===== config.mk =====
export PLATFORM = asap7
export DESIGN_NAME = inst_fetch_queue
export DESIGN_NICKNAME = d
export VERILOG_FILES = /design/src/rtl/inst_fetch_queue_pkg.sv /design/src/rtl/inst_fetch_queue_fetch_fifo.sv /design/src/rtl/inst_fetch_queue.sv
export SDC_FILE = /design/constraint.sdc
export NUM_CORES = 1
export LEC_CHECK = 0
export BUFFER_PORTS_ARGS = -buffer_cell BUFx2_ASAP7_75t_R
export CORE_MARGIN = 1
export CORE_UTILIZATION = 40
export CORNER = WC
export DETAILED_ROUTE_END_ITERATION = 10
export PLACE_DENSITY = 0.63
export SYNTH_ARGS = -nofsm -noshare
export SYNTH_HDL_FRONTEND = slang
export SYNTH_SLANG_ARGS = --single-unit

===== constraint.sdc =====
# times in ps, capacitances in fF
create_clock -name Clk -period 544 [get_ports Clk]
set_input_delay 54.4 -clock Clk [delete_from_list [all_inputs] [get_ports Clk]]
set_output_delay 54.4 -clock Clk [all_outputs]
set_load 5 [all_outputs]

===== src/rtl/inst_fetch_queue_pkg.sv =====
// inst_fetch_queue_pkg: shared fetch FSM state encodings for the instruction-fetch front end.
package inst_fetch_queue_pkg;
  typedef logic [1:0] fetch_state_t;
  localparam fetch_state_t S_IDLE    = 2'd0;
  localparam fetch_state_t S_WAIT    = 2'd1;
  localparam fetch_state_t S_DISCARD = 2'd2;
  localparam fetch_state_t S_HALT    = 2'd3;
endpackage


===== src/rtl/inst_fetch_queue_fetch_fifo.sv =====
// fetch_fifo: DEPTH-entry circular buffer of {pc,inst} words with push, pop, sync flush and occupancy count.
module fetch_fifo #(
  parameter int W = 32,
  parameter int DEPTH = 4,
  localparam int AW = $clog2(DEPTH)
) (
  input  logic          clk,
  input  logic          rst,
  input  logic          push,
  input  logic          pop,
  input  logic          flush,
  input  logic [W-1:0]  wdata,
  output logic [W-1:0]  rdata,
  output logic [AW:0]   count
);
  logic [W-1:0]  mem [DEPTH];
  logic [AW-1:0] wr_ptr, rd_ptr;
  always_ff @(posedge clk or posedge rst) begin
    if (rst) begin
      wr_ptr <= '0;
      rd_ptr <= '0;
      count  <= '0;
    end else if (flush) begin
      wr_ptr <= '0;
      rd_ptr <= '0;
      count  <= '0;
    end else begin
      if (push) wr_ptr <= wr_ptr + 1'b1;
      if (pop) rd_ptr <= rd_ptr + 1'b1;
      count <= count + (AW+1)'(push) - (AW+1)'(pop);
    end
  end
  always_ff @(posedge clk) begin
    if (push && !flush) mem[wr_ptr] <= wdata;
  end
  assign rdata = mem[rd_ptr];
endmodule


===== src/rtl/inst_fetch_queue.sv =====
// inst_fetch_queue: variable-latency instruction fetch FSM feeding a {pc,inst} queue to decode.
// Defining FETCH_PERF_CNT_EN adds a saturating flush_count output.
module inst_fetch_queue import inst_fetch_queue_pkg::*; #(
  parameter int WORD_SIZE = 16,
  parameter int DEPTH = 4,
  parameter logic [WORD_SIZE-1:0] RESET_PC = '0
) (
  input  logic                 Clk,
  input  logic                 Reset,
  output logic                 i_readM,
  output logic [WORD_SIZE-1:0] i_address,
  input  logic [WORD_SIZE-1:0] i_data,
  input  logic                 i_ready,
  input  logic                 redirect,
  input  logic [WORD_SIZE-1:0] redirect_pc,
  input  logic                 halt,
  output logic                 inst_valid,
  output logic [WORD_SIZE-1:0] inst,
  output logic [WORD_SIZE-1:0] inst_pc,
  input  logic                 inst_ready,
  output logic [WORD_SIZE-1:0] fetch_count,
`ifdef FETCH_PERF_CNT_EN
  output logic [WORD_SIZE-1:0] flush_count,
`endif
  output logic                 is_halted
);
  localparam int AW = $clog2(DEPTH);
  localparam logic [AW:0] FULL = (AW+1)'(DEPTH);
  fetch_state_t state, state_n;
  logic [WORD_SIZE-1:0] fetch_pc, disc_addr;
  logic [2*WORD_SIZE-1:0] head;
  logic [AW:0] count, count_n;
  logic halt_q, hlt, redir, issue, push, pop;
  assign hlt = halt || halt_q;
  assign redir = redirect && state != S_HALT;
  // No issue on a redirect cycle so a request never targets the stale stream
  assign issue = state == S_IDLE && !hlt && !redirect && count < FULL;
  assign push = state == S_WAIT && i_ready && !redirect;
  assign pop = inst_valid && inst_ready && !redir;
  assign count_n = count + (AW+1)'(push) - (AW+1)'(pop);
  assign i_readM = !Reset && (issue || state == S_WAIT || state == S_DISCARD);
  assign i_address = state == S_DISCARD ? disc_addr : fetch_pc;
  assign inst_valid = count != '0;
  assign inst_pc = inst_valid ? head[2*WORD_SIZE-1:WORD_SIZE] : '0;
  assign inst = inst_valid ? head[WORD_SIZE-1:0] : '0;
  assign is_halted = state == S_HALT;
  fetch_fifo #(.W(2*WORD_SIZE), .DEPTH(DEPTH)) u_fifo (
    .clk(Clk),
    .rst(Reset),
    .push(push),
    .pop(pop),
    .flush(redir),
    .wdata({fetch_pc, i_data}),
    .rdata(head),
    .count(count)
  );
  always_comb begin
    state_n = state;
    if (state == S_IDLE) state_n = hlt ? S_HALT : issue ? S_WAIT : S_IDLE;
    else if (state == S_WAIT) state_n = redirect ? (i_ready ? S_IDLE : S_DISCARD) :
                                        !i_ready ? S_WAIT : hlt ? S_HALT :
                                        count_n < FULL ? S_WAIT : S_IDLE;
    else if (state == S_DISCARD) state_n = i_ready ? S_IDLE : S_DISCARD;
  end
  always_ff @(posedge Clk or posedge Reset) begin
    if (Reset) begin
      state       <= S_IDLE;
      fetch_pc    <= RESET_PC;
      disc_addr   <= '0;
      halt_q      <= 1'b0;
      fetch_count <= '0;
    end else begin
      state  <= state_n;
      halt_q <= hlt;
      if (redir) fetch_pc <= redirect_pc;
      else if (push) fetch_pc <= fetch_pc + 1'b1;
      // The abandoned request keeps its address on the bus until memory answers
      if (state == S_WAIT && redirect && !i_ready) disc_addr <= fetch_pc;
      if (pop) fetch_count <= fetch_count + 1'b1;
    end
  end
`ifdef FETCH_PERF_CNT_EN
  logic dropped;
  logic [WORD_SIZE:0] fc_sum;
  assign dropped = i_ready && (state == S_DISCARD || (state == S_WAIT && redirect));
  assign fc_sum = {1'b0, flush_count} + (redir ? (WORD_SIZE+1)'(count) : '0) + (WORD_SIZE+1)'(dropped);
  always_ff @(posedge Clk or posedge Reset) begin
    if (Reset) flush_count <= '0;
    else flush_count <= fc_sum[WORD_SIZE] ? '1 : fc_sum[WORD_SIZE-1:0];
  end
`endif
endmodule


===== asap7_excerpts/config.mk =====
# Some lines of asap7/config.mk
# A value set with ?= is a default, which the design's own settings replace.
export DONT_USE_CELLS          = *x1p*_ASAP7* *xp*_ASAP7*
export DONT_USE_CELLS          += SDF* ICG*
export IO_PLACER_H             ?= M4
export IO_PLACER_V             ?= M5
export MIN_ROUTING_LAYER       ?= M2
export MIN_CLK_ROUTING_LAYER   ?= M4
export MAX_ROUTING_LAYER       ?= M7

===== asap7_excerpts/tech.lef =====
# Some lines of asap7/lef/asap7_tech_1x_201209.lef
LAYER M1
  TYPE ROUTING ;
  DIRECTION VERTICAL ;
  PITCH 0.036 ;
  WIDTH 0.018 ;
END M1
LAYER M2
  TYPE ROUTING ;
  DIRECTION HORIZONTAL ;
  WIDTH 0.018 ;
  PITCH 0.045 0.036 ;
END M2
LAYER M3
  TYPE ROUTING ;
  DIRECTION VERTICAL ;
  PITCH 0.036 ;
  WIDTH 0.018 ;
END M3
LAYER M4
  TYPE ROUTING ;
  DIRECTION HORIZONTAL ;
  PITCH 0.048 ;
  WIDTH 0.024 ;
END M4
LAYER M5
  TYPE ROUTING ;
  DIRECTION VERTICAL ;
  PITCH 0.048 ;
  WIDTH 0.024 ;
END M5
LAYER M6
  TYPE ROUTING ;
  DIRECTION HORIZONTAL ;
  PITCH 0.064 ;
  WIDTH 0.032 ;
END M6
LAYER M7
  TYPE ROUTING ;
  DIRECTION VERTICAL ;
  PITCH 0.064 ;
  WIDTH 0.032 ;
  TYPE ROUTING ;
  DIRECTION VERTICAL ;
END M7
# Some lines of asap7/lef/asap7sc7p5t_28_R_1x_220121a.lef
SITE asap7sc7p5t
  CLASS CORE ;
  SIZE 0.054 BY 0.270 ;
END asap7sc7p5t

===== asap7_excerpts/setRC.tcl =====
# Some lines of asap7/setRC.tcl
# kohm/um and fF/um, for estimates until the routed wires are extracted.
set_layer_rc -layer M2 -resistance 4.62311E-02 -capacitance 1.84542E-01
set_layer_rc -layer M3 -resistance 3.63251E-02 -capacitance 1.53955E-01
set_layer_rc -layer M4 -resistance 2.03083E-02 -capacitance 1.89434E-01
set_layer_rc -layer M5 -resistance 1.93005E-02 -capacitance 1.71593E-01
set_layer_rc -layer M6 -resistance 1.18619E-02 -capacitance 1.76146E-01
set_layer_rc -layer M7 -resistance 1.25311E-02 -capacitance 1.47030E-01
set_wire_rc -signal -resistance 3.23151E-02 -capacitance 1.73323E-01
set_wire_rc -clock -resistance 5.13971E-02 -capacitance 1.44549E-01

===== asap7_excerpts/cells.lib =====
/* Parts of the Liberty data used for synthesis and timing (excerpt, values as in the source). It
   holds, for a selection of cell families, the type with the most total area after synthesis of the
   first run. Some cells of the worst setup path after synthesis of the first run are included. Some
   of that path's arcs have their delay table, in full. Further tables are examples, with their
   first few index points only. All files have the units and conditions of the first. Everything
   else is left out. */
/* asap7/lib/NLDM/asap7sc7p5t_AO_RVT_SS_nldm_211120.lib.gz */
library (asap7sc7p5t_AO_RVT_SS_nldm_211120) {
  delay_model : table_lookup;
  capacitive_load_unit (1,ff);
  leakage_power_unit : "1pW";
  time_unit : "1ps";
  voltage_unit : "1V";
  nom_temperature : 100;
  nom_voltage : 0.63;
  operating_conditions (PVT_0P63V_100C) {
    process : 1;
    temperature : 100;
    voltage : 0.63;
  }
  cell (AO21x1_ASAP7_75t_R) {
    area : 0.08748;
    leakage_power () {
      value : 1595.57;
    }
    pin (Y) {
      direction : output;
      function : "(A1 * A2) + (B)";
      max_capacitance : 46.08;
    }
    pin (A1) {
      direction : input;
      capacitance : 0.514506;
      rise_capacitance : 0.514506;
      fall_capacitance : 0.50706;
    }
    pin (A2) {
      direction : input;
      capacitance : 0.528252;
      rise_capacitance : 0.528014;
      fall_capacitance : 0.528252;
    }
    pin (B) {
      direction : input;
      capacitance : 0.529141;
      rise_capacitance : 0.525341;
      fall_capacitance : 0.529141;
    }
  }
}
/* asap7/lib/NLDM/asap7sc7p5t_INVBUF_RVT_SS_nldm_220122.lib.gz */
library (asap7sc7p5t_INVBUF_RVT_SS_nldm_211120) {
  cell (BUFx2_ASAP7_75t_R) {
    area : 0.0729;
    leakage_power () {
      value : 1885.9;
    }
    pin (Y) {
      direction : output;
      function : "A";
      max_capacitance : 92.16;
    }
    pin (A) {
      direction : input;
      capacitance : 0.5065;
      rise_capacitance : 0.5065;
      fall_capacitance : 0.506375;
    }
  }
}
/* asap7/lib/NLDM/asap7sc7p5t_OA_RVT_SS_nldm_211120.lib.gz */
library (asap7sc7p5t_OA_RVT_SS_nldm_211120) {
  cell (OA21x2_ASAP7_75t_R) {
    area : 0.10206;
    leakage_power () {
      value : 2495.68;
    }
    pin (Y) {
      direction : output;
      function : "(A1 * B) + (A2 * B)";
      max_capacitance : 92.16;
    }
    pin (A1) {
      direction : input;
      capacitance : 0.513005;
      rise_capacitance : 0.508331;
      fall_capacitance : 0.513005;
    }
    pin (A2) {
      direction : input;
      capacitance : 0.542924;
      rise_capacitance : 0.542924;
      fall_capacitance : 0.542145;
    }
    pin (B) {
      direction : input;
      capacitance : 0.531608;
      rise_capacitance : 0.531608;
      fall_capacitance : 0.525547;
    }
  }
}
/* asap7/lib/NLDM/asap7sc7p5t_SEQ_RVT_SS_nldm_220123.lib */
library (asap7sc7p5t_SEQ_RVT_SS_nldm_220123) {
  power_lut_template (passive_power_template_7x1) {
    variable_1 : input_transition_time;
  }
  cell (DFFHQNx1_ASAP7_75t_R) {
    area : 0.2916;
    leakage_power () {
      value : 3148.24;
    }
    pin (QN) {
      direction : output;
      function : "IQN";
      max_capacitance : 46.08;
    }
    pin (CLK) {
      direction : input;
      capacitance : 0.446638;
      rise_capacitance : 0.446567;
      fall_capacitance : 0.446638;
      internal_power () {
        when : "(!D * !QN)";
        fall_power (passive_power_template_7x1) {
          index_1 ("5, 10, 20");
          values ( \
            "0.451302, 0.449199, 0.445102" \
          );
        }
      }
    }
    pin (D) {
      direction : input;
      capacitance : 0.524726;
      rise_capacitance : 0.524726;
      fall_capacitance : 0.518657;
    }
    ff (IQN,IQNN) {
      clocked_on : "CLK";
      next_state : "!D";
    }
  }
}
/* asap7/lib/NLDM/asap7sc7p5t_SIMPLE_RVT_SS_nldm_211120.lib.gz */
library (asap7sc7p5t_SIMPLE_RVT_SS_nldm_211120) {
  lu_table_template (delay_template_7x7_x1) {
    variable_1 : input_net_transition;
    variable_2 : total_output_net_capacitance;
  }
  cell (AND3x1_ASAP7_75t_R) {
    area : 0.08748;
    pin (Y) {
      direction : output;
      function : "(A * B * C)";
      max_capacitance : 46.08;
      timing () {
        related_pin : "C";
        timing_sense : positive_unate;
        timing_type : combinational;
        cell_fall (delay_template_7x7_x1) {
          index_1 ("5, 10, 20, 40, 80, 160, 320");
          index_2 ("0.72, 1.44, 2.88, 5.76, 11.52, 23.04, 46.08");
          values ( \
            "22.2503, 26.3126, 33.6725, 47.818, 75.7973, 131.546, 242.895", \
            "23.9155, 27.985, 35.3525, 49.5007, 77.4837, 133.234, 244.59", \
            "27.5578, 31.6213, 39.0076, 53.1707, 81.1565, 136.908, 248.266", \
            "34.0864, 38.1808, 45.5834, 59.8117, 87.7952, 143.568, 254.912", \
            "43.0254, 47.39, 55.0023, 69.3299, 97.2715, 153.021, 264.387", \
            "54.7418, 59.4017, 67.3127, 81.7449, 109.914, 165.753, 277.107", \
            "69.2285, 74.5931, 82.9468, 97.5858, 125.737, 181.645, 293.199" \
          );
        }
      }
    }
    pin (A) {
      direction : input;
      capacitance : 0.548668;
      rise_capacitance : 0.547046;
      fall_capacitance : 0.548668;
    }
    pin (B) {
      direction : input;
      capacitance : 0.511133;
      rise_capacitance : 0.511133;
      fall_capacitance : 0.501984;
    }
    pin (C) {
      direction : input;
      capacitance : 0.510343;
      rise_capacitance : 0.510343;
      fall_capacitance : 0.499426;
    }
  }
  cell (NAND2x1_ASAP7_75t_R) {
    area : 0.08748;
    leakage_power () {
      value : 1019.9;
    }
    pin (Y) {
      direction : output;
      function : "(!A) + (!B)";
      max_capacitance : 46.08;
    }
    pin (A) {
      direction : input;
      capacitance : 0.924899;
      rise_capacitance : 0.924899;
      fall_capacitance : 0.89242;
    }
    pin (B) {
      direction : input;
      capacitance : 0.924444;
      rise_capacitance : 0.924352;
      fall_capacitance : 0.924444;
    }
  }
  cell (NOR2x1_ASAP7_75t_R) {
    area : 0.08748;
    pin (Y) {
      direction : output;
      function : "(!A * !B)";
      max_capacitance : 46.08;
      timing () {
        related_pin : "A";
        timing_sense : negative_unate;
        timing_type : combinational;
        cell_rise (delay_template_7x7_x1) {
          index_1 ("5, 10, 20, 40, 80, 160, 320");
          index_2 ("0.72, 1.44, 2.88, 5.76, 11.52, 23.04, 46.08");
          values ( \
            "13.9447, 18.5948, 27.7935, 46.1048, 82.6606, 155.765, 301.882", \
            "15.5768, 20.2614, 29.4979, 47.8339, 84.4189, 157.523, 303.64", \
            "18.4022, 23.1218, 32.4145, 50.7577, 87.365, 160.451, 306.575", \
            "22.2957, 27.9085, 37.6717, 56.067, 92.5607, 165.852, 312.005", \
            "26.8562, 33.9783, 45.6601, 66.0198, 102.768, 176.001, 321.897", \
            "31.4828, 40.9986, 56.349, 81.5461, 122.905, 196.282, 341.894", \
            "34.6355, 47.5962, 68.7047, 101.421, 152.659, 235.855, 382.04" \
          );
        }
      }
    }
    pin (A) {
      direction : input;
      capacitance : 0.940205;
      rise_capacitance : 0.913092;
      fall_capacitance : 0.940205;
    }
    pin (B) {
      direction : input;
      capacitance : 0.955654;
      rise_capacitance : 0.955654;
      fall_capacitance : 0.953931;
    }
  }
  cell (OR2x2_ASAP7_75t_R) {
    area : 0.08748;
    pin (Y) {
      direction : output;
      function : "(A) + (B)";
      max_capacitance : 92.16;
      timing () {
        related_pin : "B";
        timing_sense : positive_unate;
        timing_type : combinational;
        cell_rise (delay_template_7x7_x1) {
          index_1 ("5, 10, 20, 40, 80, 160, 320");
          index_2 ("1.44, 2.88, 5.76, 11.52, 23.04, 46.08, 92.16");
          values ( \
            "25.4373, 30.8052, 40.5336, 59.2504, 96.2516, 170.067, 317.613", \
            "27.3071, 32.6016, 42.3941, 61.0974, 98.2125, 171.942, 319.469", \
            "30.8943, 36.2329, 45.9611, 64.6709, 101.709, 175.532, 323.074", \
            "37.8395, 43.1584, 52.8576, 71.5199, 108.34, 182.197, 329.742", \
            "48.3695, 53.9155, 63.707, 82.4349, 119.247, 193.085, 340.648", \
            "63.1556, 69.0003, 79.1139, 97.7173, 134.68, 208.346, 355.525", \
            "83.7985, 90.4049, 100.819, 119.657, 156.836, 230.516, 378.034" \
          );
        }
      }
    }
    pin (A) {
      direction : input;
      capacitance : 0.473034;
      rise_capacitance : 0.464643;
      fall_capacitance : 0.473034;
    }
    pin (B) {
      direction : input;
      capacitance : 0.486821;
      rise_capacitance : 0.486821;
      fall_capacitance : 0.485815;
    }
  }
}

# Yosys cells after proc, flatten, opt, wreduce, memory -nomap -nowiden

Memory sizes are Yosys's and may differ from the RTL's.
Cells that the tools add are included.

Flip-flop bits (word level): 58
Logic and storage cells: 68
Memory bits (writable): 128
Input port bits: 38
Memories: 1
Output and inout port bits: 67

Memories:

| memory     | words | bits a word | rd ports | clocked after memory_dff | wr ports | line                              | text |
|---|---|---|---|---|---|---|---|
| u_fifo.mem | 4     | 32          | 1        | 0                        | 1        | inst_fetch_queue_fetch_fifo.sv:16 | `logic [W-1:0] mem [DEPTH];` |

Add/sub/neg operators: 6
Reduce and logical (&&, ||, !) cells: 25
Magnitude comparators: 2
Multiplexer cells: 22
Equal/unequal tests: 4

Operator list:

| kind                                           | count |
|---|---|
| two-way mux 16 bit                             | 5 |
| adder 16 x 1 -> 16 bit (second input constant) | 2 |
| two-way mux 2 bit                              | 12 |
| logical AND 1 bit                              | 12 |
| < comparator 3 bit (second input constant)     | 2 |
| nonzero test 3 bit                             | 2 |
| zero test 1 bit                                | 5 |
| adder 2 x 1 -> 2 bit (second input constant)   | 2 |
| == test 2 bit (second input constant)          | 2 |
| two-way mux 1 bit                              | 4 |
| nonzero test 2 bit                             | 2 |
| adder 3 x 1 -> 3 bit                           | 1 |
| logical OR 1 bit                               | 3 |
| two-way mux 3 bit                              | 1 |
| subtractor 3 x 1 -> 3 bit                      | 1 |
| == test 2 x 1 -> 1 bit (second input constant) | 1 |
| zero test 2 bit                                | 1 |
| != test 2 bit (second input constant)          | 1 |

# Logic depth before layout (Yosys ltp)

Gate-level depths: netlist of the first run.

Word-level depth: 12
Mapped depth: 11
Depth with buffers taken out: 11

# Modules after synthesis

Synthesis of the first run repeated with hierarchy kept, for this count alone.

Cells, all modules: 1,152
Area total of the unflattened synthesis: 146.062 um2

Modules (own cells, without submodules):

| module           | cells an instance | seq. area each (um2) | instances | area an instance (um2) |
|---|---|---|---|---|
| fetch_fifo       | 805               | 39.978               | 1         | 100.150 |
| inst_fetch_queue | 347               | 19.333               | 1         | 45.912 |

# Worst setup path before layout of the first run

Ideal clock, no wire load.

Path kind: reg-to-reg
Start point: reg state[1]
End point: reg state[0]
Cell stages (with the launch flop): 12
Setup time: 39.5 ps
Required time: 504.5 ps
Slack: -36.5 ps
Clock period less this slack: 580.5 ps
Arrival time: 541.0 ps
Path buffers: 1
Cell sequence: DFFASRHQNx1 BUFx3 NOR2x1 OR2x2 AND3x1 AND2x2 FAx1 XNOR2x2 XNOR2x2 AND3x1 OA21x2 OAI22x1

Cells in the longest elaborated chain, start to end: 12
Elaborated cells on any way between the ends: 24
Classes of those cells: add/sub (2); order compare (1); eq/ne (3); mux (8); reduce/logical (10)

RTL lines:

| what                                                             | line                                                                   | text |
|---|---|---|
| start: declaration                                               | inst_fetch_queue.sv:29                                                 | `fetch_state_t state, state_n;` |
| start signal: assignment                                         | inst_fetch_queue.sv:73                                                 | `state <= state_n;` |
| == test 2 x 1 -> 1 bit / != test 2 bit (equally long branches)   | inst_fetch_queue.sv:38, inst_fetch_queue.sv:60, inst_fetch_queue.sv:35 |  |
| logical AND 1 bit, on equally long branches                      | inst_fetch_queue.sv:38, inst_fetch_queue.sv:35                         |  |
| logical AND 1 bit / zero test 1 bit (equally long branches)      | inst_fetch_queue.sv:38, inst_fetch_queue.sv:39                         |  |
| adder 3 x 1 -> 3 bit / logical AND 1 bit (equally long branches) | inst_fetch_queue.sv:40, inst_fetch_queue.sv:39                         |  |
| subtractor 3 x 1 -> 3 bit                                        | inst_fetch_queue.sv:40                                                 | `assign count_n = count + (AW+1)'(push) - (AW+1)'(pop);` |
| < comparator 3 bit                                               | inst_fetch_queue.sv:62                                                 | `count_n < FULL ? S_WAIT : S_IDLE;` |
| two-way mux 1 bit                                                | inst_fetch_queue.sv:62                                                 |  |
| two-way mux 2 bit (2 in a row)                                   | inst_fetch_queue.sv:61                                                 | `!i_ready ? S_WAIT : hlt ? S_HALT :` |
| two-way mux 2 bit (2 in a row)                                   | inst_fetch_queue.sv:60                                                 | `else if (state == S_WAIT) state_n = redirect ? (i_ready ? S_IDLE : S_DISCARD) :` |
| two-way mux 2 bit                                                | inst_fetch_queue.sv:59                                                 | `if (state == S_IDLE) state_n = hlt ? S_HALT : issue ? S_WAIT : S_IDLE;` |

Parallel ways exist; a longest one is shown, timed or not.
A chain may end at the register's enable or synchronous reset.

# Worst setup path after layout of the first run

Start point: reg u_fifo.count[1]
End point: reg state[0]

Cells in the longest elaborated chain, start to end: 11
Elaborated cells on any way between the ends: 16
Classes of those cells: add/sub (2); order compare (2); mux (8); reduce/logical (4)

RTL lines:

| what                                                                          | line                              | text |
|---|---|---|
| start: declaration                                                            | inst_fetch_queue_fetch_fifo.sv:14 | `output logic [AW:0] count` |
| start signal: assignment                                                      | inst_fetch_queue_fetch_fifo.sv:30 | `count <= count + (AW+1)'(push) - (AW+1)'(pop);` |
| parallel branches: the longest is 10 deep, another holds adder 3 x 1 -> 3 bit | --                                |  |
| two-way mux 2 bit *                                                           | inst_fetch_queue.sv:59            |  |

Mark *: on every way between the ends.

# The excerpt's cells in the synthesized netlist of the first run

Cells by type:

| cell type                     | count | total area (um2) |
|---|---|---|
| DFFHQNx1                      | 128   | 37.325 |
| NAND2x1                       | 142   | 12.422 |
| OA21x2                        | 115   | 11.737 |
| AO21x1                        | 90    | 7.873 |
| BUFx2                         | 72    | 5.249 |
| NOR2x1                        | 38    | 3.324 |
| AND3x1                        | 32    | 2.799 |
| OR2x2                         | 10    | 0.875 |
| types not in the excerpt (21) | 389   | 50.870 |
| all cells                     | 1,016 | 132.474 |

# Cell delays on the worst setup path before layout of the first run

Ideal clock, no wire load.

Path kind: reg-to-reg
Launch clock arrival: 0.0 ps

Arc by arc:

| cell type   | timing arc | transitions  | input transition (ps) | fanout | output load (fF) | cell delay (ps) |
|---|---|---|---|---|---|---|
| DFFASRHQNx1 | CLK to QN  | rise to fall | 0.0                   | 2      | 1.10             | 83.4 |
| BUFx3       | A to Y     | fall to fall | 40.2                  | 10     | 6.53             | 47.5 |
| NOR2x1      | A to Y     | fall to rise | 29.2                  | 3      | 6.44             | 57.5 |
| OR2x2       | B to Y     | rise to rise | 104.1                 | 4      | 1.83             | 54.3 |
| AND3x1      | C to Y     | rise to rise | 23.2                  | 3      | 1.88             | 47.0 |
| AND2x2      | B to Y     | rise to rise | 36.9                  | 1      | 1.84             | 39.8 |
| FAx1        | B to CON   | rise to fall | 22.0                  | 1      | 0.77             | 28.3 |
| XNOR2x2     | B to Y     | fall to rise | 37.8                  | 1      | 0.86             | 49.7 |
| XNOR2x2     | B to Y     | rise to fall | 16.9                  | 2      | 0.99             | 53.3 |
| AND3x1      | C to Y     | fall to fall | 16.7                  | 1      | 0.54             | 25.3 |
| OA21x2      | A2 to Y    | fall to fall | 10.9                  | 1      | 0.90             | 35.8 |
| OAI22x1     | B1 to Y    | fall to rise | 15.2                  | 1      | 0.53             | 19.0 |

Arrival time: 541.0 ps
Required time: 504.5 ps
Slack: -36.5 ps

==> impl_metrics.csv, run 1 <==
group,metric,value,unit
synthesis,synth_warnings,1,
final_layout,multiInputGateArea,62.5,sq um
timing,slew_headroom,25.4,%
power_and_ir_drop,worst_ir_drop_vdd,0.00255,V
synthesis,synth_seq_area_share,44.8,%
power_and_ir_drop,power.density,11100,nW/um^2
timing,rsz0062_at_grt,"true",
setup_path,cp.required,635,ps
final_layout,nFillCells,1712,
detailed_routing,vias_per_cell,6.83,
global_route,grt_max_degree,52,
detailed_routing,drt-pass1-iter-count,4,
synthesis,synthArstFlopShare,31.2,%
die,coreArea,328,sq um
clock_network,clk_latency,129,ps
detailed_routing,route.m3.wl,1.25,mm
detailed_routing,dr.max_layer_used,"M5",
timing,setup_slack,11.3,ps
die,die_x,20.2,microns
die,die_h,20.2,microns
placement,hpwlAfterDp,1.88,mm
detailed_routing,wl_per_cell,2.00,microns
power_and_ir_drop,p_int,0.00106,W
clock_network,htreeDepth,4,
synthesis,ys.flop_type,"DFFHQNx1",
timing,fin_crit,533,ps
timing,fin_worst_skew,9.39,ps
setup_path,rr_endpoint,"state[0]$_DFFE_PP0P_",
timing,holdWs,9.40,ps
clock_network,cts_tree,"done",
setup_path,critical_path_class,"flip-flop to flip-flop",
synthesis,synth_most_common_cell,"NAND2x1",
timing,finalSetupViolations,0,
global_route,track_usage,8.29,%
setup_path,reg2reg_from,"u_fifo.count[1]$_DFF_PP0_",
setup_path,cp_max_fo,3,
setup_path,rr_worst_depth,11,
detailed_routing,vias,9492,
setup_path,crit_arrival,623,ps
detailed_routing,wl_m4,214,microns
synthesis,ys_seq_elements,186,
synthesis,synthTopCellsByArea,"DFFHQNx1 (28%), DFFASRHQNx1 (17%), NAND2x1 (9.4%)",
power_and_ir_drop,p_leak,1810,nW
clock_network,clk_pin_slew,27,ps
power_and_ir_drop,switching_share,39.5,%
global_route,grt_pass1_wl,4.35,mm
die,die-area,408,sq um
placement,place_ws,19.6,ps
global_route,grt.overflow.total,0,
synthesis,netlist_area,132,sq um
synthesis,synth_top_cells_by_count,"NAND2x1 (142), DFFHQNx1 (128), INVx1 (117)",
final_layout,antenna_cells,0,
global_route,grt_pass1_vias,8466,
timing,period_share,97.9,%
power_and_ir_drop,comb_power_share,52.8,%
final_layout,seq_area,59.3,sq um
detailed_routing,antenna_left,0,
detailed_routing,drt_iter0_drc,202,
run_status,status,"complete, no violations",
die,initial_utilization,40.4,%
timing,max_freq,1880,MHz
detailed_routing,wl,2.77,mm
worst_hold_path,hold-path-endpoint,"fetch_pc[14]$_DFFE_PP0P_",
placement,port_buffers,104,
detailed_routing,drc,0,
worst_hold_path,hp-class,"input port to flip-flop",
synthesis,yosysTopAreaCellShare,28.2,%
clock_network,cts_made_buffers,17,
worst_hold_path,min_path_cells,4,
timing,setup_tns,0,ps
run,drv_cap,0,
die,pin_count,105,
placement,gp_congestion,0.550,
clock_network,cts-root-buf,"BUFx4",
timing,tightest_slew,239,ps
detailed_routing,wl_m2,1.22,mm
synthesis,syn_area_per_cell,0.130,sq um
timing,finalMaxSlewViolations,0,
synthesis,yosysTopAreaCell,"DFFHQNx1",
die,row_count,67,
final_layout,drive_gt1_share,41.5,%
final_layout,nets,1281,
power_and_ir_drop,p_seq_share,32.3,%
final_layout,area_growth,18.8,%
synthesis,syn_inst,1016,
clock_network,clkSinkCount,186,
setup_path,cp-end-kind,"flip-flop",
power_and_ir_drop,clock_power_share,14.8,%
setup_path,startpoint_type,"flip-flop",
setup_path,reg2reg_slack,11,ps
synthesis,synth_cell_types,29,
clock_network,clk_path_buf_depth,2,
worst_hold_path,hp-start,"redirect_pc[14]",
power_and_ir_drop,p_sw,0.000691,W
timing,hold_viol,0,
==> layer usage <==
| metal | GRT usage, % | vias to the layer above |
|---|---|---|
| M6 | 0 | 0 |
| M2 | 21.1 | 5203 |
| M7 | 0 | - |
| M4 | 2.11 | 87 |
| M3 | 15.2 | 455 |
| M1 | - | 3747 |
| M5 | 2.30 | 0 |
==> per-stage QoR <==
step | total power, W | utilization [%] | instances | cell area, sq um
finish | 0.00175 | 47.9 | 1389 | 157
global route | 0.00181 | 47.9 | 1389 | 157
CTS | 0.00174 | 47.4 | 1375 | 156
detailed placement | 0.00147 | 44.2 | 1279 | 145
global placement | 0.00147 | 44.2 | 1279 | 145
floorplan | 0.00128 | - | 1073 | 135
==> timing repair <==
| item | in CTS | in global routing |
|---|---|---|
| gates cloned | 0 | 0 |
| hold buffers | 58 | 8 |
| resized for setup | 14 | 18 |
| endpoints found under the hold margin | 135 | 8 |
| pin swaps | 1 | 0 |
| setup buffers | 6 | 6 |
| setup endpoints to repair | 49 | 49 |
==> registers in the layout, summed over array words and instances (netlist names) <==
name	count
fetch_count	16
state	2
disc_addr	16
halt_q	1
u_fifo.mem	128
u_fifo.wr_ptr	2
u_fifo.count	3
fetch_pc	16
u_fifo.rd_ptr	2
==> cells by family (layout without fill, tap and decap cells) <==
kind of cell,count (synthesis),count (layout),synth area share [%]
fa+ha+maj,1,1,0.154
other cells,1,58,0.0330
xor+xnor,17,17,2.07
flops,186,186,44.8
simple gates,306,306,20.5
buf+inv,193,375,8.13
compound gates,312,312,24.3
==> placed cells by master, fill, tap and decap left out, drive strengths merged <==
master	count
AO22	1
DFFHQN	128
NAND2	142
NOR3	2
INV	125
OA21	115
OR3	17
OR5	1
DFFASRHQN	58
AOI21	21
AO21	90
AND4	5
AND3	32
AO32	9
NOR2	38
BUF	248
XNOR2	17
OR4	11
TIEHI	58
AND2	48
AO221	3
OA211	68
CKINVDC	2
OR2	10
OAI21	4
OAI22	1
FA	1
==> layout make-up <==
| type | count | share of cell area, % |
|---|---|---|
| tie | 58 | 1.61 |
| clock buffer | 22 | 2.72 |
| tap | 134 | 2.48 |
| timing repair buffer | 226 | 11.6 |
| sequential | 186 | 37.7 |
| clock inverter | 10 | 0.880 |
| multi-input combinational | 636 | 39.7 |
| inverter | 117 | 3.29 |
==> worst max-delay path, stage by stage, from the launching register on <==
cell         delay [ps]
DFFASRHQNx1          98
AND3x1               57
INVx2                22
AND3x1               29
AO21x1               38
NAND2x1              27
FAx1                 35
XNOR2x2              51
XNOR2x2              54
AND3x1               25
OA21x2               37
OAI22x1              21
==> power groups by stage <==
stage	sequential [W]	combinational [W]	clock, W
4_1_cts	0.000566	0.000915	0.000263
5_1_grt	0.000572	0.000968	0.000274
6_report	0.000566	0.000925	0.000260
2_1_floorplan	0.000560	0.000724	0
3_3_place_gp	0.000580	0.000888	0
3_5_place_dp	0.000580	0.000891	0
==> worst max path at each step <==
stage	startpoint	endpoint
final	u_fifo.count[1]$_DFF_PP0_	state[0]$_DFFE_PP0P_
after global routing	u_fifo.rd_ptr[0]$_DFFE_PP0P_	inst[12]
after CTS	u_fifo.count[0]$_DFF_PP0_	inst_pc[2]
after detailed placement	u_fifo.count[0]$_DFF_PP0_	state[0]$_DFFE_PP0P_
after global placement	u_fifo.count[0]$_DFF_PP0_	state[0]$_DFFE_PP0P_
after floorplan	state[1]$_DFFE_PP0P_	state[0]$_DFFE_PP0P_
(Power assumes the default switching activity.)
==> run 2: changes to the inputs <==
- CELL_PAD_IN_SITES_DETAIL_PLACEMENT: not set -> 1
- CELL_PAD_IN_SITES_GLOBAL_PLACEMENT: not set -> 2
- CORE_UTILIZATION: 40 -> 35
- PLACE_DENSITY: 0.63 -> 0.78
==> impl_metrics.csv, run 2 (same netlist as run 1, synthesis figures left out) <==
group,metric,value,unit
run_status,status,"complete, no violations",
timing,tightest_slew,234,ps
global_route,track_usage,8.09,%
clock_network,cts_tree,"done",
detailed_routing,vias_per_cell,6.87,
setup_path,crit_top_cell,"XNOR2x2",
timing,slew_headroom,27.0,%
power_and_ir_drop,clock_power_share,14.8,%
timing,max_freq,1890,MHz
worst_hold_path,hp-class,"input port to flip-flop",
final_layout,layout_commonest_cell,"BUFx2",
clock_network,clkSinkCount,186,
final_layout,final_util,42.6,%
placement,gp_congestion,0.536,
setup_path,cp_max_fo,3,
power_and_ir_drop,p_leak,1820,nW
clock_network,clk_path_buf_depth,2,
clock_network,htreeDepth,4,
clock_network,clk_latency,129,ps
placement,hpwlAfterDp,2.09,mm
final_layout,drive_gt1_share,41.7,%
timing,setup_slack,14.0,ps
timing,fin_worst_skew,8.60,ps
clock_network,clk_pin_slew,27,ps
final_layout,multiInputGateArea,62.5,sq um
final_layout,nFillCells,2362,
global_route,grt_pass1_wl,4.72,mm
final_layout,regMostFlops,"u_fifo.mem",
global_route,grt_max_degree,52,
timing,hold_viol,0,
timing,period_share,97.4,%
die,initial_utilization,35.6,%
final_layout,nets,1284,
timing,rsz0062_at_grt,"true",
detailed_routing,vias,9622,
power_and_ir_drop,switching_share,39.9,%
setup_path,startpoint_type,"flip-flop",
timing,finalMaxSlewViolations,0,
timing,fin_crit,530,ps
timing,setup_tns,0,ps
die,coreArea,372,sq um
placement,place_ws,17.1,ps
detailed_routing,wl_per_cell,2.17,microns
setup_path,path_cells,"BUFx3 > NOR2x2 > OR2x2 > AND3x2 > AND2x4 > FAx1 > XNOR2x2 > XNOR2x2 > AND3x1 > OA21x2 > OAI22x1",
global_route,grt.overflow.total,0,
final_layout,largest_register_ffs,128,
die,die-area,460,sq um
setup_path,cp-end-kind,"flip-flop",
detailed_routing,antenna_left,0,
detailed_routing,wl,3.03,mm
final_layout,seq_area,59.3,sq um
power_and_ir_drop,power.density,11100,nW/um^2
detailed_routing,drt_iter0_drc,207,
die,row_count,71,
power_and_ir_drop,p_sw,0.000702,W
run,drv_cap,0,
final_layout,area_growth,19.6,%
power_and_ir_drop,p_int,0.00106,W
power_and_ir_drop,comb_power_share,53.0,%
final_layout,antenna_cells,0,
global_route,grt_pass1_vias,8954,
setup_path,critical_path_class,"flip-flop to flip-flop",
setup_path,cpPeakStageDelay,101,ps
setup_path,cp.required,637,ps
power_and_ir_drop,p_seq_share,32.2,%
detailed_routing,drt-pass1-iter-count,4,
setup_path,cpMaxStageDelayCell,"DFFASRHQNx1",
detailed_routing,drc,0,
setup_path,crit_arrival,623,ps
die,die_x,21.5,microns
placement,port_buffers,104,
clock_network,cts_made_buffers,17,
final_layout,final_cell_mix,"BUFx2 (191), NAND2x1 (141), DFFHQNx1 (128), OA21x2 (115), INVx1 (114)",
clock_network,cts-root-buf,"BUFx4",
power_and_ir_drop,worst_ir_drop_vdd,0.00251,V
die,pin_count,105,
timing,finalSetupViolations,0,
die,die_h,21.5,microns
[run 2: path summary, 6_finish.rpt]
path                                                  start                           to  slack (ps)  depth (start not counted)
worst max-delay path                   state[1]$_DFFE_PP0P_         state[0]$_DFFE_PP0P_          14                         11
worst min-delay path                                   halt             halt_q$_DFF_PP0_          10                          5
worst max register to register         state[1]$_DFFE_PP0P_         state[0]$_DFFE_PP0P_          14                         11
worst min register to register  u_fifo.mem[2][17]$_DFFE_PP_  u_fifo.mem[2][17]$_DFFE_PP_          80                          1
max in group asynchronous                             Reset      fetch_pc[9]$_DFFE_PP0P_         378                          4
min in group asynchronous                             Reset             halt_q$_DFF_PP0_          18                          3
[run 2: final cells by class]
cell class                 count  area share (%)
sequential                   186            37.4
tie                           58            1.60
timing repair buffer         229            11.8
multi-input combinational    636            39.5
clock buffer                  20            2.52
tap                          142            2.61
clock inverter                12            1.29
inverter                     117            3.28
[run 2: power by group through the flow]
stage | Clock [W] | Sequential (W) | Combinational (W)
2_1_floorplan | 0 | 0.000560 | 0.000724
6_report | 0.000260 | 0.000567 | 0.000933
3_5_place_dp | 0 | 0.000581 | 0.000901
4_1_cts | 0.000265 | 0.000567 | 0.000922
5_1_grt | 0.000275 | 0.000574 | 0.000982
3_3_place_gp | 0 | 0.000580 | 0.000898
[run 2: layer usage]
layer,routed length (microns),global-route usage (%),up-vias
M1,-,-,3753
M2,1380,20.2,5420
M6,0,0,0
M3,1390,15.3,362
M5,74,1.88,0
M4,180,2.24,87
M7,0,0,-
[run 2: critical path, delay by kind of cell, from the launching register on]
family	cells	cell delay (ps)
and+or+nand+nor	5	162
xor gates and xnor gates	2	106
DFF	1	101
AOI/OAI and AO/OA	2	56
buffers and inverters	1	41
adders and majority gates	1	27
[run 2: timing repair]
item,in CTS,in global routing
setup endpoints to repair,49,45
resized for setup,16,26
gates cloned,1,0
setup buffers,2,9
hold endpoints to repair,134,8
pin swaps,1,3
hold buffers,59,8
[run 2: per-stage QoR]
stage	power [W]	instance area, sq um	hold slack, ps	instances
6_report	0.00176	158	9.51	1400
3_5_place_dp	0.00148	145	80.2	1289
3_3_place_gp	0.00148	145	79.9	1289
5_1_grt	0.00183	158	-0.143	1400
4_1_cts	0.00175	156	0.283	1383
2_1_floorplan	0.00128	135	67.1	1073
